**src/rtl/ps2_kbd_ascii.sv**
```systemverilog
// PS/2 keyboard receiver with set-2 make/break decoding and ASCII translation.
// Optional left/right shift tracking is enabled by defining PS2_SHIFT_EN.
module ps2_kbd_ascii #(
  parameter int unsigned TIMEOUT = 50000
) (
  input  logic       clk,
  input  logic       clrn,
  input  logic       ps2_clk,
  input  logic       ps2_data,
  output logic [7:0] kbd_ascii,
  output logic [7:0] scan_code,
  output logic [1:0] state,
  output logic       key_valid
);

  localparam int unsigned IdleW = (TIMEOUT > 2) ? $clog2(TIMEOUT) : 1;
  localparam logic [IdleW-1:0] IdleMax = IdleW'(TIMEOUT - 1);

  localparam logic [1:0] KeyNone = 2'b00;
  localparam logic [1:0] KeyHeld = 2'b01;
  localparam logic [1:0] KeyErr  = 2'b10;

  typedef enum logic [1:0] {PfxIdle, PfxBrk, PfxExt, PfxExtBrk} pfx_e;

  logic [2:0]       clk_sync_q;
  logic [1:0]       dat_sync_q;
  logic             fall;
  logic             bit_in;
  logic [3:0]       bit_cnt_q;
  logic [9:0]       sh_q;
  logic [IdleW-1:0] idle_q;
  logic             frame_rdy_q;
  logic             frame_ok_q;
  logic [7:0]       frame_byte_q;

  pfx_e       pfx_q, pfx_d;
  logic [7:0] kbd_d, scan_d;
  logic [1:0] state_d;
  logic       valid_d;
  logic       is_make, is_brk, is_shift, is_repeat;
  logic       shift_held;

  function automatic logic [7:0] ascii_map(input logic [7:0] code, input logic upper);
    logic [7:0] ch;
    unique case (code)
      8'h1C: ch = 8'h61; 8'h32: ch = 8'h62; 8'h21: ch = 8'h63; 8'h23: ch = 8'h64;
      8'h24: ch = 8'h65; 8'h2B: ch = 8'h66; 8'h34: ch = 8'h67; 8'h33: ch = 8'h68;
      8'h43: ch = 8'h69; 8'h3B: ch = 8'h6A; 8'h42: ch = 8'h6B; 8'h4B: ch = 8'h6C;
      8'h3A: ch = 8'h6D; 8'h31: ch = 8'h6E; 8'h44: ch = 8'h6F; 8'h4D: ch = 8'h70;
      8'h15: ch = 8'h71; 8'h2D: ch = 8'h72; 8'h1B: ch = 8'h73; 8'h2C: ch = 8'h74;
      8'h3C: ch = 8'h75; 8'h2A: ch = 8'h76; 8'h1D: ch = 8'h77; 8'h22: ch = 8'h78;
      8'h35: ch = 8'h79; 8'h1A: ch = 8'h7A;
      8'h45: ch = 8'h30; 8'h16: ch = 8'h31; 8'h1E: ch = 8'h32; 8'h26: ch = 8'h33;
      8'h25: ch = 8'h34; 8'h2E: ch = 8'h35; 8'h36: ch = 8'h36; 8'h3D: ch = 8'h37;
      8'h3E: ch = 8'h38; 8'h46: ch = 8'h39;
      8'h29: ch = 8'h20; 8'h5A: ch = 8'h0D; 8'h66: ch = 8'h08;
      default: ch = 8'h00;
    endcase
    if (upper && ch >= 8'h61 && ch <= 8'h7A) ch = ch - 8'h20;
    return ch;
  endfunction

  // Sync flops reset high so an idle-high line never looks like a falling edge.
  always_ff @(posedge clk or negedge clrn) begin
    if (!clrn) begin
      clk_sync_q <= 3'b111;
      dat_sync_q <= 2'b11;
    end else begin
      clk_sync_q <= {clk_sync_q[1:0], ps2_clk};
      dat_sync_q <= {dat_sync_q[0], ps2_data};
    end
  end

  assign fall   = clk_sync_q[2] & ~clk_sync_q[1];
  assign bit_in = dat_sync_q[1];

  // sh_q collects start, data[7:0], parity; stop is checked as it arrives.
  always_ff @(posedge clk or negedge clrn) begin
    if (!clrn) begin
      bit_cnt_q    <= '0;
      sh_q         <= '0;
      idle_q       <= '0;
      frame_rdy_q  <= 1'b0;
      frame_ok_q   <= 1'b0;
      frame_byte_q <= '0;
    end else begin
      frame_rdy_q <= 1'b0;
      if (fall) begin
        idle_q <= '0;
        if (bit_cnt_q == 4'd10) begin
          bit_cnt_q    <= '0;
          frame_rdy_q  <= 1'b1;
          frame_ok_q   <= ~sh_q[0] & bit_in & (^sh_q[9:1]);
          frame_byte_q <= sh_q[8:1];
        end else begin
          bit_cnt_q <= bit_cnt_q + 4'd1;
          sh_q      <= {bit_in, sh_q[9:1]};
        end
      end else if (idle_q == IdleMax) begin
        idle_q    <= '0;
        bit_cnt_q <= '0;
      end else begin
        idle_q <= idle_q + IdleW'(1);
      end
    end
  end

`ifdef PS2_SHIFT_EN
  logic lsh_q, lsh_d, rsh_q, rsh_d;
  assign shift_held = lsh_q | rsh_q;
`else
  assign shift_held = 1'b0;
`endif

  always_comb begin
    pfx_d     = pfx_q;
    kbd_d     = kbd_ascii;
    scan_d    = scan_code;
    state_d   = state;
    valid_d   = 1'b0;
    is_make   = 1'b0;
    is_brk    = 1'b0;
    is_shift  = 1'b0;
`ifdef PS2_SHIFT_EN
    lsh_d     = lsh_q;
    rsh_d     = rsh_q;
`endif
    if (frame_rdy_q) begin
      if (!frame_ok_q) begin
        state_d = KeyErr;
        pfx_d   = PfxIdle;
      end else begin
        unique case (pfx_q)
          PfxIdle: begin
            if (frame_byte_q == 8'hF0)      pfx_d = PfxBrk;
            else if (frame_byte_q == 8'hE0) pfx_d = PfxExt;
            else                            is_make = 1'b1;
          end
          PfxBrk: begin
            pfx_d  = PfxIdle;
            is_brk = 1'b1;
          end
          PfxExt:    pfx_d = (frame_byte_q == 8'hF0) ? PfxExtBrk : PfxIdle;
          PfxExtBrk: pfx_d = PfxIdle;
          default:   pfx_d = PfxIdle;
        endcase
      end
    end
`ifdef PS2_SHIFT_EN
    is_shift = (frame_byte_q == 8'h12) || (frame_byte_q == 8'h59);
    if (is_make && frame_byte_q == 8'h12) lsh_d = 1'b1;
    if (is_make && frame_byte_q == 8'h59) rsh_d = 1'b1;
    if (is_brk && frame_byte_q == 8'h12)  lsh_d = 1'b0;
    if (is_brk && frame_byte_q == 8'h59)  rsh_d = 1'b0;
`endif
    is_repeat = (frame_byte_q == scan_code) && (state == KeyHeld);
    if (is_make && !is_shift && !is_repeat) begin
      scan_d  = frame_byte_q;
      kbd_d   = ascii_map(frame_byte_q, shift_held);
      state_d = KeyHeld;
      valid_d = 1'b1;
    end
    if (is_brk && !is_shift && is_repeat) state_d = KeyNone;
  end

  always_ff @(posedge clk or negedge clrn) begin
    if (!clrn) begin
      pfx_q     <= PfxIdle;
      kbd_ascii <= '0;
      scan_code <= '0;
      state     <= KeyNone;
      key_valid <= 1'b0;
`ifdef PS2_SHIFT_EN
      lsh_q     <= 1'b0;
      rsh_q     <= 1'b0;
`endif
    end else begin
      pfx_q     <= pfx_d;
      kbd_ascii <= kbd_d;
      scan_code <= scan_d;
      state     <= state_d;
      key_valid <= valid_d;
`ifdef PS2_SHIFT_EN
      lsh_q     <= lsh_d;
      rsh_q     <= rsh_d;
`endif
    end
  end

endmodule

```
**config.mk**
```make
export PLATFORM = asap7
export DESIGN_NAME = ps2_kbd_ascii
export DESIGN_NICKNAME = d
export VERILOG_FILES = /design/src/rtl/ps2_kbd_ascii.sv
export SDC_FILE = /design/constraint.sdc
export NUM_CORES = 1
export LEC_CHECK = 0
export CORE_MARGIN = 1.2
export CORE_UTILIZATION = 25
export CORNER = BC
export DETAILED_ROUTE_END_ITERATION = 10
export DONT_BUFFER_PORTS = 1
export PLACE_DENSITY = 0.4
export SYNTH_ARGS = -nofsm -noshare
export SYNTH_HDL_FRONTEND = slang
export SYNTH_SLANG_ARGS = --single-unit
```
**constraint.sdc**
```tcl
# times in ps, capacitances in fF
create_clock -name clk -period 405 [get_ports clk]
set_input_delay 81 -clock clk [delete_from_list [all_inputs] [get_ports clk]]
set_output_delay 81 -clock clk [all_outputs]
set_load 2 [all_outputs]
```
-- Word-level counts from Yosys, hierarchy flattened
Memories as Yosys holds them, arrays and structs flattened.
Index checks and enable logic that the tools add are counted.
- output and inout bits: 19
- memories: 1
- logic and storage cells: 73
- ROM bits: 896
- register bits: 66
- memories (memory ; depth ; bits a word ; read ports ; clocked after memory_dff ; wr ports ; line ; source):
    (no name shown) ; 128 ; 7 ; 1 ; 0 ; 0 ; 45 ; unique case (code)
- bitwise operators: 6
- eq/ne operators: 11
- reduce and logical (&&, ||, !) cells: 13
- add/subtract/negate cells: 2
- multiplexer cells: 27
- operator list (cell ; number):
    2-to-1 mux 16 bit ; 2
    adder 16 x 1 -> 16 bit (second input constant) ; 1
    equality test 16 bit (second input constant) ; 1
    equality test 8 bit (second input constant) ; 2
    2-to-1 mux 2 bit ; 8
    2-to-1 mux 8 bit ; 2
    2-to-1 mux 4 bit ; 3
    2-to-1 mux 1 bit ; 11
    parity 9 bit ; 1
    equality test 8 bit ; 1
    AND reduction 2 bit ; 4
    one-hot mux 2 bit (3 select lines) ; 1
    adder 4 x 1 -> 4 bit (second input constant) ; 1
    equality test 2 x 1 -> 1 bit (second input constant) ; 2
    equality test 2 bit (second input constant) ; 2
    equality test 4 bit (second input constant) ; 1
    inequality test 4 bit (second input constant) ; 1
    AND 1 bit ; 3
    logical AND 1 bit ; 3
    inequality test 3 x 1 -> 1 bit (second input constant) ; 1
    NOT 1 bit ; 3
    nonzero test 3 bit ; 1
    zero test 2 bit ; 1
    nonzero test 2 bit ; 1
    2 further kinds ; 2

-- Longest topological paths before layout
Gate-level depths: netlist of run 1.
- word-level depth: 9
- mapped depth: 9
- gate-level depth less buffers: 7

-- Worst setup path after synthesis of run 1
Ideal clock, no wire load.
- path type: register to register
- from: register idle_q[0]
- to: register idle_q[15]
- required time: 390.4 ps
- setup slack: 159.9 ps
- path buffers: 0
- period minus slack after synthesis: 245.1 ps
- cell stages (with the launch flop): 7
- arrival: 230.5 ps
- cell sequence: DFFASRHQNx1 > OR5x1 > OR5x1 > OR3x1 > OR3x1 > XOR2x2 > AND2x4
- word-level cells in the longest chain between the ends: 3
- RTL lines (item ; line ; source):
    start, declared ; 31 ; logic [IdleW-1:0] idle_q;
    start signal, assigned ; 103 ; idle_q <= idle_q + IdleW'(1);
    adder 16 x 1 -> 16 bit / equality test 16 bit (equally long branches) ; 103, 99 ;
    2-to-1 mux 16 bit (*) ; 99 ; end else if (idle_q == IdleMax) begin
    2-to-1 mux 16 bit (*) ; 88 ; if (fall) begin
Every way passes the cells marked *; elsewhere a longest branch is shown, timed or not.
A chain may end at the register's enable or synchronous reset.

-- Worst setup path in the final report of run 1
- from: register frame_byte_q[3]
- to: register scan_code[6]
- word-level cells in the longest chain between the ends: 7
- RTL lines (item ; line ; source):
    start, declared ; 34 ; logic [7:0] frame_byte_q;
    start signal, assigned ; 94 ; frame_byte_q <= sh_q[8:1];
    equality test 8 bit ; 136 ; else if (frame_byte_q == 8'hE0) pfx_d = PfxExt;
    2-to-1 mux 1 bit ; 136 ;
    2-to-1 mux 1 bit ; 135 ; if (frame_byte_q == 8'hF0) pfx_d = PfxBrk;
    2-to-1 mux 1 bit ; 133 ; unique case (pfx_q)
    2-to-1 mux 1 bit ; 129 ; if (!frame_ok_q) begin
    2-to-1 mux 1 bit ; 128 ; if (frame_rdy_q) begin
    logical AND 1 bit (*) ; 157 ; if (is_make && !is_shift && !is_repeat) begin
    end signal, assigned ; 180 ; scan_code <= scan_d;
    end, declared ; 11 ; output logic [7:0] scan_code,
Marked as above.

==> key figures, run 1 <==
Synthesis
  – Post-synth top flop: DFFASRHQNx1
  – Synthesized flop and latch total: 65
  – Post-synth cell types: 40
  – Synth Cell Area: 56.69 um^2
  – Share of the synthesized area in the top cell type: 43.47%
  – Avg Cell Area, Syn: 0.1389 um^2
  – Mapped Cells: 408
  – Synth Warn #: 1
  – Synth area leader: DFFASRHQNx1
  – FFs w/ async S/R, synth: 100.0%
  – Most common cell in the netlist: DFFASRHQNx1
  – Synth cell count leaders: 65 x DFFASRHQNx1, 45 x INVx1, 41 x NAND2x1
  – Main area contributors after synthesis: DFFASRHQNx1 43%, NAND2x1 6.3%, OA21x2 5.6%, AND3x1 4.0%, INVx1 3.5%
  – Register area share after synthesis: 43.47%

Worst setup path
  – Crit start category: flip-flop
  – Critical path endpoint category: flip-flop
  – Worst R2R Path Depth: 8
  – RR Endpoint: scan_code[6]$_DFFE_PN0P_
  – WS Path Type: flip-flop to flip-flop
  – Data arrival, critical path: 327 ps
  – Crit-path max FO: 21
  – Worst reg-to-reg setup slack: 111 ps
  – Req. time, crit path: 438 ps
  – R2R Path Start: frame_byte_q[3]$_DFFE_PN0P_

Clock tree
  – Postcts setup bufs: 0
  – Htree depth: 3
  – TritonCTS buffer count: 9
  – Resize count post-CTS: 0
  – # clock sinks: 65
  – Hold buffer count at cts: 0
  – Clock latency on the worst-skew pair: 48 ps
  – Clock Path Buffers: 2
  – Worst-path clk slew: 19 ps
  – TritonCTS clock tree: done
  – CTS root buffer: BUFx4

Detailed routing
  – Post-Route WL: 1.194 mm
  – Avg WL per Cell: 2.062 um
  – DRC errors left: 0
  – Post-route ant nets: 0
  – DR iter-0 viols: 94
  – First-pass iteration count of the detailed router: 4
  – DR vias/cell: 6.639
  – Vias: 3,844

Finish
  – Footprint of the multi-input gates: 27.56 um^2
  – Area Growth Syn to Fin: 10.85%
  – Fillcell total: 1,057
  – Post-layout nets: 468
  – ANT cells: 0
  – Share of cells above drive strength 1: 25.59%
  – Design area: 62.84 um^2
  – Final design utilization: 28.19%
  – Reg area: 24.64 um^2

Power and ir drop
  – Final Total Pwr: 0.5746 mW
  – Pwr dens: 9144 mW/mm^2
  – Max IR drop VDD: 0.002184 V
  – Lkg Pwr: 32.54 nW

Placed design
  – # port buffers: 0
  – DP Area: 61.00 um^2
  – GPL Wtd Cong: 0.5270
  – Post-DP HPWL: 806 um

Timing
  – RSZ-0062 raised after global routing: false
  – Slew Limit Headroom: 62.00%
  – Final Setup Violations: 0
  – Worst-Margin Slew: 121.6 ps
  – Final Skew: 3.616 ps
  – Hold Slack: 12.75 ps
  – FMAX: 3407 MHz
  – Slew Viols, Final: 0
  – Total negative slack: 0 ps
  – Final min period: 293.5 ps
  – Final period util: 72.47%
  – Hold Vio Cnt, Final: 0

Global route
  – Total gr overflow: 0
  – All-Layer GR Usage: 4.960%
  – Vias in the first global route: 3,543
  – Largest net degree at the start of global routing: 66
  – First-pass GRT wire length: 1.879 mm

Floorplan
  – Cell row count: 55
  – Die area: 304.8 um^2
  – Ports: 23
  – Core area: 222.9 um^2
  – Starting Density: 25.43%
  – Chip height: 17.46 um
  – Die width: 17.46 um

Run status
  – Status: finished, final reports clean

Job
  – Max Cap Viol: 0

Worst hold path
  – Worst Hold Class: primary input to async pin
routing by layer:
metal	vias up	part of all wire, %	track usage, %	routed length (um)
M7	-	0	0	0
M6	0	0	0	0
M5	0	2.2	1.677	26
M4	27	4.4	1.258	53
M3	120	51	10.02	603
M2	2265	43	11.23	510
M1	1432	-	-	-
worst max-delay path by stage:
stage	startpoint	endpoint	slack (ps)
floorplan	idle_q[0]$_DFF_PN0_	idle_q[15]$_DFF_PN0_	160
global placement	frame_byte_q[3]$_DFFE_PN0P_	kbd_ascii[0]$_DFFE_PN0P_	114
detailed placement	frame_byte_q[3]$_DFFE_PN0P_	kbd_ascii[0]$_DFFE_PN0P_	111
CTS	frame_byte_q[3]$_DFFE_PN0P_	kbd_ascii[0]$_DFFE_PN0P_	110
global route	frame_byte_q[3]$_DFFE_PN0P_	scan_code[6]$_DFFE_PN0P_	99
finish	frame_byte_q[3]$_DFFE_PN0P_	scan_code[6]$_DFFE_PN0P_	111
cell type report:
type / count / share of cell area [%]
Multi-Input combinational cell: 268 / 43.85
Sequential cell: 65 / 39.21
Tap cell: 110 / 5.104
Tie cell: 66 / 4.594
Inverter: 47 / 3.341
Clock buffer: 13 / 2.506
Timing Repair Buffer: 7 / 0.9745
Clock inverter: 3 / 0.4176
power by group:
group / internal [mW] / switching (mW) / leakage, nW
Clock: 0.0994 / 0.0969 / 1.46
Sequential: 0.187 / 0.0253 / 6.90
Combinational: 0.0880 / 0.0777 / 24.2
logic make-up (layout without fill, tap and decap cells):
group	count (synthesis)	after routing	share of synthesized area (%)
flip-flops	65	65	43.47
XOR/XNOR	16	16	4.527
AND/OR/NAND/NOR	157	157	25.69
buffers and inverters	73	70	7.767
AO/OA/AOI/OAI	94	94	18.16
other	2	66	0.1543
adder cells (fa/ha/maj)	1	1	0.2315
metrics by stage:
stage	setup WS, ps	cells
floorplan	159.9	472
global placement	113.8	563
detailed placement	111.2	563
CTS	109.9	579
global route	99.00	579
finish	111.5	579
sequential cells by signal (all words and copies together) (netlist names):
| register | cells |
|---|---|
| idle_q | 16 |
| sh_q | 10 |
| frame_byte_q | 8 |
| scan_code | 8 |
| kbd_ascii | 7 |
| bit_cnt_q | 4 |
| clk_sync_q | 3 |
| dat_sync_q | 2 |
| pfx_q | 2 |
| state | 2 |
| frame_ok_q | 1 |
| frame_rdy_q | 1 |
| key_valid | 1 |
worst max-delay path, stage by stage, from the launching register on:
cell and delay, ps:
DFFASRHQNx1 54, BUFx3 30, INVx3 14, AO22x1 22, OR5x1 37, OAI21x1 34
INVx2 43, NAND2x1 18, OA21x2 18
placed cells by master (no fill, tap or decap), types with 2 or more instances in the layout:
cell         count
DFFASRHQNx1     65
TIEHIx1         65
INVx1           45
NAND2x1         41
OA21x2          31
AND3x1          26
OR3x1           22
AND2x2          21
AO21x1          19
AOI21x1         12
OR4x1           11
NOR2x1          11
XNOR2x2         10
OA211x2         10
OR2x2            9
BUFx4            9
BUFx3            7
XOR2x2           6
OAI21x1          6
AND4x1           6
OR5x1            5
AO32x1           4
INVx3            2
AO22x1           2
OAI22x1          2
OA22x2           2
NOR3x1           2
BUFx8            2
(Power assumes the default switching activity.)
==> run 2, diff against run 1 <==
==> constraint.sdc (replaced) <==
# times in ps, capacitances in fF
create_clock -name clk -period 300 [get_ports clk]
set_input_delay 60 -clock clk [delete_from_list [all_inputs] [get_ports clk]]
set_output_delay 60 -clock clk [all_outputs]
set_load 2 [all_outputs]
==> key figures, run 2 (synthesis results as in run 1) <==
Detailed routing
  – Avg WL per Cell: 2.104 um (+2.0%)
  – Post-Route WL: 1.233 mm (+3.3%)
  – First-pass iteration count of the detailed router: 2 (-2)
  – DR WL M4: 64 um (+21%)
  – DR vias/cell: 6.582 (-0.86%)
  – DR WL M3: 622 um (+3.2%)
  – Post-route ant nets: 0 (unchanged)
  – DRC errors left: 0 (unchanged)
  – DR iter-0 viols: 63 (-33%)
  – Vias: 3,857 (+0.34%)
  – M2 wire length: 522 um (+2.4%)

Power and ir drop
  – Pwr dens: 12,350 mW/mm^2 (+35%)
  – Lkg Pwr: 33.12 nW (+1.8%)
  – Max IR drop VDD: 0.003353 V (+54%)

Finish
  – Fillcell total: 1,047 (-0.95%)
  – Max FFs per register: 16 (unchanged)
  – ANT cells: 0 (unchanged)
  – Post-layout nets: 475 (+1.5%)
  – Commonest cells after routing, fill and taps aside: 65 x DFFASRHQNx1, 65 x TIEHIx1, 45 x INVx1, 41 x NAND2x1, 31 x OA21x2
  – Share of cells above drive strength 1: 26.68% (+1.1 points)
  – Top Registers: idle_q (16), sh_q (10)
  – Largest register by flop count: idle_q
  – Area Growth Syn to Fin: 11.83%

Timing
  – Total negative slack: 0 ps (unchanged)
  – Hold Vio Cnt, Final: 0 (unchanged)
  – Slew Limit Headroom: 29.98% (-32 points)
  – RSZ-0062 raised after global routing: false
  – Slew Viols, Final: 0 (unchanged)
  – Final Setup Violations: 0 (unchanged)
  – Final Skew: 3.034 ps (-0.5819 ps)
  – Hold Slack: 10.00 ps (-2.751 ps)
  – Final period util: 86.27% (+14 points)
  – Final min period: 258.8 ps (-34.71 ps)
  – FMAX: 3864 MHz (+13%)
  – Worst-Margin Slew: 224.1 ps (+102.5 ps)

Worst setup path
  – Crit start category: flip-flop
  – Slowest CP cell: DFFASRHQNx1
  – Worst path top cell family by delay: simple AND/OR/NAND/NOR gates
  – WS Path Type: flip-flop to flip-flop
  – CP Cell Sequence: OR5x1 > OR5x1 > OR3x1 > OR3x1 > XOR2x2 > AND2x4
  – Data arrival, critical path: 293 ps (-34 ps)
  – Req. time, crit path: 334 ps (-104 ps)
  – Critical path endpoint category: flip-flop
  – Crit-path max cell delay: 55 ps (about the same)
  – WP buf/inv: 0 (-3)
  – Crit-path max FO: 5 (-76%)

Floorplan
  – Chip height: 17.46 um (unchanged)
  – Die width: 17.46 um (unchanged)
  – Ports: 23 (unchanged)
  – Core area: 222.9 um^2 (unchanged)
  – Starting Density: 25.43% (unchanged)
  – Cell row count: 55 (unchanged)
  – Die area: 304.8 um^2 (unchanged)

Global route
  – First-pass GRT wire length: 1.898 mm (+1.0%)
  – All-Layer GR Usage: 5.022% (+0.062 points)
  – Largest net degree at the start of global routing: 61 (-7.6%)
  – Vias in the first global route: 3,480 (-1.8%)
  – Total gr overflow: 0 (unchanged)

Placed design
  – # port buffers: 0 (unchanged)
  – GPL Wtd Cong: 0.5239 (-0.59%)
  – Post-DP HPWL: 832.1 um (+3.2%)

Clock tree
  – Htree depth: 3 (unchanged)
  – Resize count post-CTS: 0 (unchanged)
  – TritonCTS buffer count: 9 (unchanged)
  – # clock sinks: 65 (unchanged)
  – Clock latency on the worst-skew pair: 48 ps (about the same)
  – Clock Path Buffers: 2 (unchanged)
  – CTS root buffer: BUFx4
  – Worst-path clk slew: 17 ps (-2 ps)
  – TritonCTS clock tree: done

Run status
  – Status: finished, final reports clean

Job
  – Max Cap Viol: 0 (unchanged)

Worst hold path
  – Worst Hold Class: primary input to flip-flop
==> run 2: changes by cell type in the layout (fill, tap and decap cells not counted), sizes merged <==
cell	change
BUF	+7
==> run 2: worst paths after layout <==
path / from / end / slack (ps) / cells past startpoint
max: idle_q[0]$_DFF_PN0_ / idle_q[15]$_DFF_PN0_ / 41 / 6
min: ps2_clk / clk_sync_q[0]$_DFF_PN1_ / 10 / 1
max reg2reg: idle_q[0]$_DFF_PN0_ / idle_q[15]$_DFF_PN0_ / 41 / 6
min reg2reg: dat_sync_q[0]$_DFF_PN1_ / dat_sync_q[1]$_DFF_PN1_ / 31 / 1
max in group asynchronous: clrn / bit_cnt_q[0]$_DFFE_PN0P_ / 201 / 1
min in group asynchronous: clrn / dat_sync_q[0]$_DFF_PN1_ / 14 / 1
==> run 2: what timing repair did <==
item / 4_1_cts / 5_1_grt
setup buffers: 0 / 0
hold buffers: 4 / 0
endpoints found under the hold margin: 62 / 0
==> run 2: cell type report <==
| cell class | count | area, um^2 | area share (%) |
|---|---|---|---|
| Clock buffer | 13 | 1.575 | 2.484 |
| Clock inverter | 3 | 0.2624 | 0.4140 |
| Inverter | 47 | 2.100 | 3.312 |
| Multi-Input combinational cell | 268 | 27.56 | 43.47 |
| Sequential cell | 65 | 24.64 | 38.87 |
| Tap cell | 110 | 3.208 | 5.060 |
| Tie cell | 66 | 2.887 | 4.554 |
| Timing Repair Buffer | 14 | 1.166 | 1.840 |
==> run 2: per-stage QoR <==
stage                     power (mW)  setup slack [ps]  area [um^2]  utilization, %  cells
after CTS                     0.7929             42.26        63.39           28.44    586
after detailed placement      0.5187             45.84        61.27           27.48    566
after global routing          0.8143             33.37        63.39           28.44    586
after global placement        0.5188             47.11        61.27           27.48    566
final                         0.7829             41.20        63.39           28.44    586
after floorplan               0.5000             54.93        59.49               -    472
==> run 2: routing by layer <==
metal	track usage [%]	part of all wire (%)	vias up
M1	-	-	1446
M2	11.55	42	2217
M3	10.12	50	167
M4	1.438	5.2	27
M5	1.357	1.9	0
M6	0	0	0
M7	0	0	-
==> run 2: report_power, final <==
part | internal [mW] | total [mW] | switching (mW)
Combinational | 0.121 | 0.232 | 0.111
Sequential | 0.253 | 0.289 | 0.0357
Clock | 0.134 | 0.262 | 0.128
Total | 0.508 | 0.783 | 0.275
==> run 2: worst register-to-register path: stages (launching register included) <==
cell         delay [ps]
DFFASRHQNx1          55
OR5x1                48
OR5x1                45
OR3x1                32
OR3x1                26
XOR2x2               26
AND2x4               13
==> run 3, diff against run 2 <==
--- a/config.mk
+++ b/config.mk
@@ -5,6 +5,7 @@
 export SDC_FILE = /design/constraint.sdc
 export NUM_CORES = 1
 export LEC_CHECK = 0
+export CORE_ASPECT_RATIO = 1.75
 export CORE_MARGIN = 1.2
 export CORE_UTILIZATION = 25
 export CORNER = BC
==> key figures, run 3 (synthesis results as in run 1) <==
Run status
  – Status: finished, final reports clean

Finish
  – Fillcell total: 1,067 (+1.9%)
  – Max FFs per register: 16 (unchanged)
  – Post-layout nets: 475 (unchanged)
  – ANT cells: 0 (unchanged)
  – Area Growth Syn to Fin: 13.81%
  – Reg area: 24.64 um^2 (unchanged)
  – Footprint of the multi-input gates: 27.56 um^2 (unchanged)
  – Top Registers: idle_q (16), sh_q (10)
  – Share of cells above drive strength 1: 26.68% (unchanged)
  – Final design utilization: 28.87% (+0.43 points)
  – Commonest cells after routing, fill and taps aside: 65 x DFFASRHQNx1, 65 x TIEHIx1, 45 x INVx1, 41 x NAND2x1, 31 x OA21x2
  – Largest register by flop count: idle_q

Worst setup path
  – Slowest CP cell: DFFASRHQNx1
  – R2R Path Start: idle_q[0]$_DFF_PN0_
  – Crit start category: flip-flop
  – Worst reg-to-reg setup slack: 42 ps (about the same)
  – Worst path top cell family by delay: simple AND/OR/NAND/NOR gates
  – WP buf/inv: 0 (unchanged)
  – RR Endpoint: idle_q[15]$_DFF_PN0_
  – WS Path Type: flip-flop to flip-flop
  – Crit-path max cell delay: 55 ps (about the same)
  – Data arrival, critical path: 292 ps (about the same)
  – CP Cell Sequence: OR5x1 > OR5x1 > OR3x1 > OR3x1 > XOR2x2 > AND2x4
  – Worst R2R Path Depth: 6 (unchanged)
  – Critical path endpoint category: flip-flop
  – Req. time, crit path: 334 ps (about the same)
  – Crit-path max FO: 5 (unchanged)

Timing
  – FMAX: 3882 MHz (+0.48%)
  – Hold Slack: 9.811 ps (-0.1922 ps)
  – Worst-Margin Slew: 239.7 ps (+15.63 ps)
  – Slew Viols, Final: 0 (unchanged)
  – Total negative slack: 0 ps (unchanged)
  – RSZ-0062 raised after global routing: false
  – Final period util: 85.86% (-0.41 points)
  – Final Setup Violations: 0 (unchanged)
  – Final min period: 257.6 ps (-1.227 ps)
  – Hold Vio Cnt, Final: 0 (unchanged)
  – Final Skew: 2.962 ps (-0.07158 ps)
  – Worst setup margin: 42.43 ps (+1.227 ps)
  – Slew Limit Headroom: 25.10% (-4.9 points)

Global route
  – All-Layer GR Usage: 4.891% (-0.13 points)
  – Total gr overflow: 0 (unchanged)
  – Vias in the first global route: 3,496 (+0.46%)
  – Largest net degree at the start of global routing: 66 (+8.2%)
  – First-pass GRT wire length: 1.873 mm (-1.3%)

Floorplan
  – Ports: 23 (unchanged)
  – Chip height: 22.32 um (+28%)
  – Die area: 307.6 um^2 (+0.92%)
  – Die width: 13.78 um (-21%)
  – Core area: 223.5 um^2 (+0.26%)
  – Starting Density: 25.36% (-0.066 points)
  – Cell row count: 73 (+33%)

Power and ir drop
  – Final Total Pwr: 0.7877 mW (+0.61%)
  – Lkg Pwr: 33.33 nW (+0.63%)
  – Pwr dens: 12,210 mW/mm^2 (-1.1%)
  – Max IR drop VDD: 0.003039 V (-9.4%)

Clock tree
  – Htree depth: 3 (unchanged)
  – TritonCTS buffer count: 9 (unchanged)
  – Clock Path Buffers: 2 (unchanged)
  – Postcts setup bufs: 0 (unchanged)
  – Worst-path clk slew: 16 ps (about the same)
  – # clock sinks: 65 (unchanged)
  – TritonCTS clock tree: done
  – CTS root buffer: BUFx4
  – Clock latency on the worst-skew pair: 48 ps (about the same)

Detailed routing
  – Vias: 3,657 (-5.2%)
  – DR WL M3: 690 um (+11%)
  – Post-Route WL: 1.195 mm (-3.1%)
  – M2 wire length: 428 um (-18%)
  – DR iter-0 viols: 56 (-11%)
  – DRC errors left: 0 (unchanged)
  – DR vias/cell: 5.879 (-11%)
  – First-pass iteration count of the detailed router: 2 (unchanged)
  – Avg WL per Cell: 1.921 um (-8.7%)
  – Post-route ant nets: 0 (unchanged)
  – DR WL M4: 47 um (-27%)

Placed design
  – GPL Wtd Cong: 0.4851 (-7.4%)
  – # port buffers: 0 (unchanged)
  – Post-DP HPWL: 867.4 um (+4.2%)
  – Pre-CTS WS: 46.14 ps (+0.3046 ps)

Worst hold path
  – Hold path start: ps2_clk
  – Hold Path Stages: 1 (unchanged)
  – Worst Hold Class: primary input to flip-flop
  – Hold EP: clk_sync_q[0]$_DFF_PN1_

Job
  – Max Cap Viol: 0 (unchanged)
==> run 3: changes by cell type in the layout (fill, tap and decap cells not counted) <==
cell    previous run  this run
BUFx2              5         4
BUFx6f             0         1
==> run 3: how the worst max path moves through the flow <==
stage                                    from              endpoint  slack [ps]  cells past startpoint
after floorplan           idle_q[0]$_DFF_PN0_  idle_q[15]$_DFF_PN0_          55                      6
after global placement    idle_q[0]$_DFF_PN0_  idle_q[15]$_DFF_PN0_          48                      6
after detailed placement  idle_q[0]$_DFF_PN0_  idle_q[15]$_DFF_PN0_          46                      6
after CTS                 idle_q[0]$_DFF_PN0_  idle_q[15]$_DFF_PN0_          43                      6
after global routing      idle_q[0]$_DFF_PN0_  idle_q[15]$_DFF_PN0_          37                      6
final                     idle_q[0]$_DFF_PN0_  idle_q[15]$_DFF_PN0_          42                      6
==> run 3: metal layers <==
| metal | vias up | part of all wire [%] | track usage (%) |
|---|---|---|---|
| M6 | 0 | 0 | 0 |
| M4 | 19 | 3.9 | 1.375 |
| M5 | 0 | 2.3 | 1.714 |
| M1 | 1446 | - | - |
| M7 | - | 0 | 0 |
| M2 | 2093 | 36 | 9.087 |
| M3 | 99 | 58 | 11.35 |
==> run 3: layout make-up <==
| cell class | instances | share of cell area, % |
|---|---|---|
| well taps | 146 | 6.599 |
| repair buffers | 14 | 1.921 |
| inverters | 47 | 3.254 |
| flip-flops and latches | 65 | 38.19 |
| clock buffers | 13 | 2.441 |
| clock inverters | 3 | 0.4068 |
| tie cells | 66 | 4.475 |
| multi-input cells | 268 | 42.71 |
==> run 3: report_power, final <==
group / switching, mW / total (mW) / internal (mW)
Clock: 0.131 / 0.266 / 0.134
Sequential: 0.0352 / 0.288 / 0.253
Combinational: 0.112 / 0.234 / 0.122
Total: 0.279 / 0.788 / 0.509
==> run 3: worst register-to-register path, stage delays in order (launching register included) <==
cell	delay (ps)
DFFASRHQNx1	55
OR5x1	47
OR5x1	45
OR3x1	31
OR3x1	27
XOR2x2	26
AND2x4	13
==> run 3: metrics by stage <==
| step | instances | cell area, um^2 |
|---|---|---|
| final | 622 | 64.52 |
| after global routing | 622 | 64.52 |
| after CTS | 622 | 64.52 |
| after detailed placement | 603 | 62.46 |
| after global placement | 603 | 62.46 |
| after floorplan | 472 | 59.49 |
==> run 3: repair_timing <==
item	in CTS	in global routing
resized for setup	0	0
hold buffers	3	0
endpoints found under the hold margin	67	0
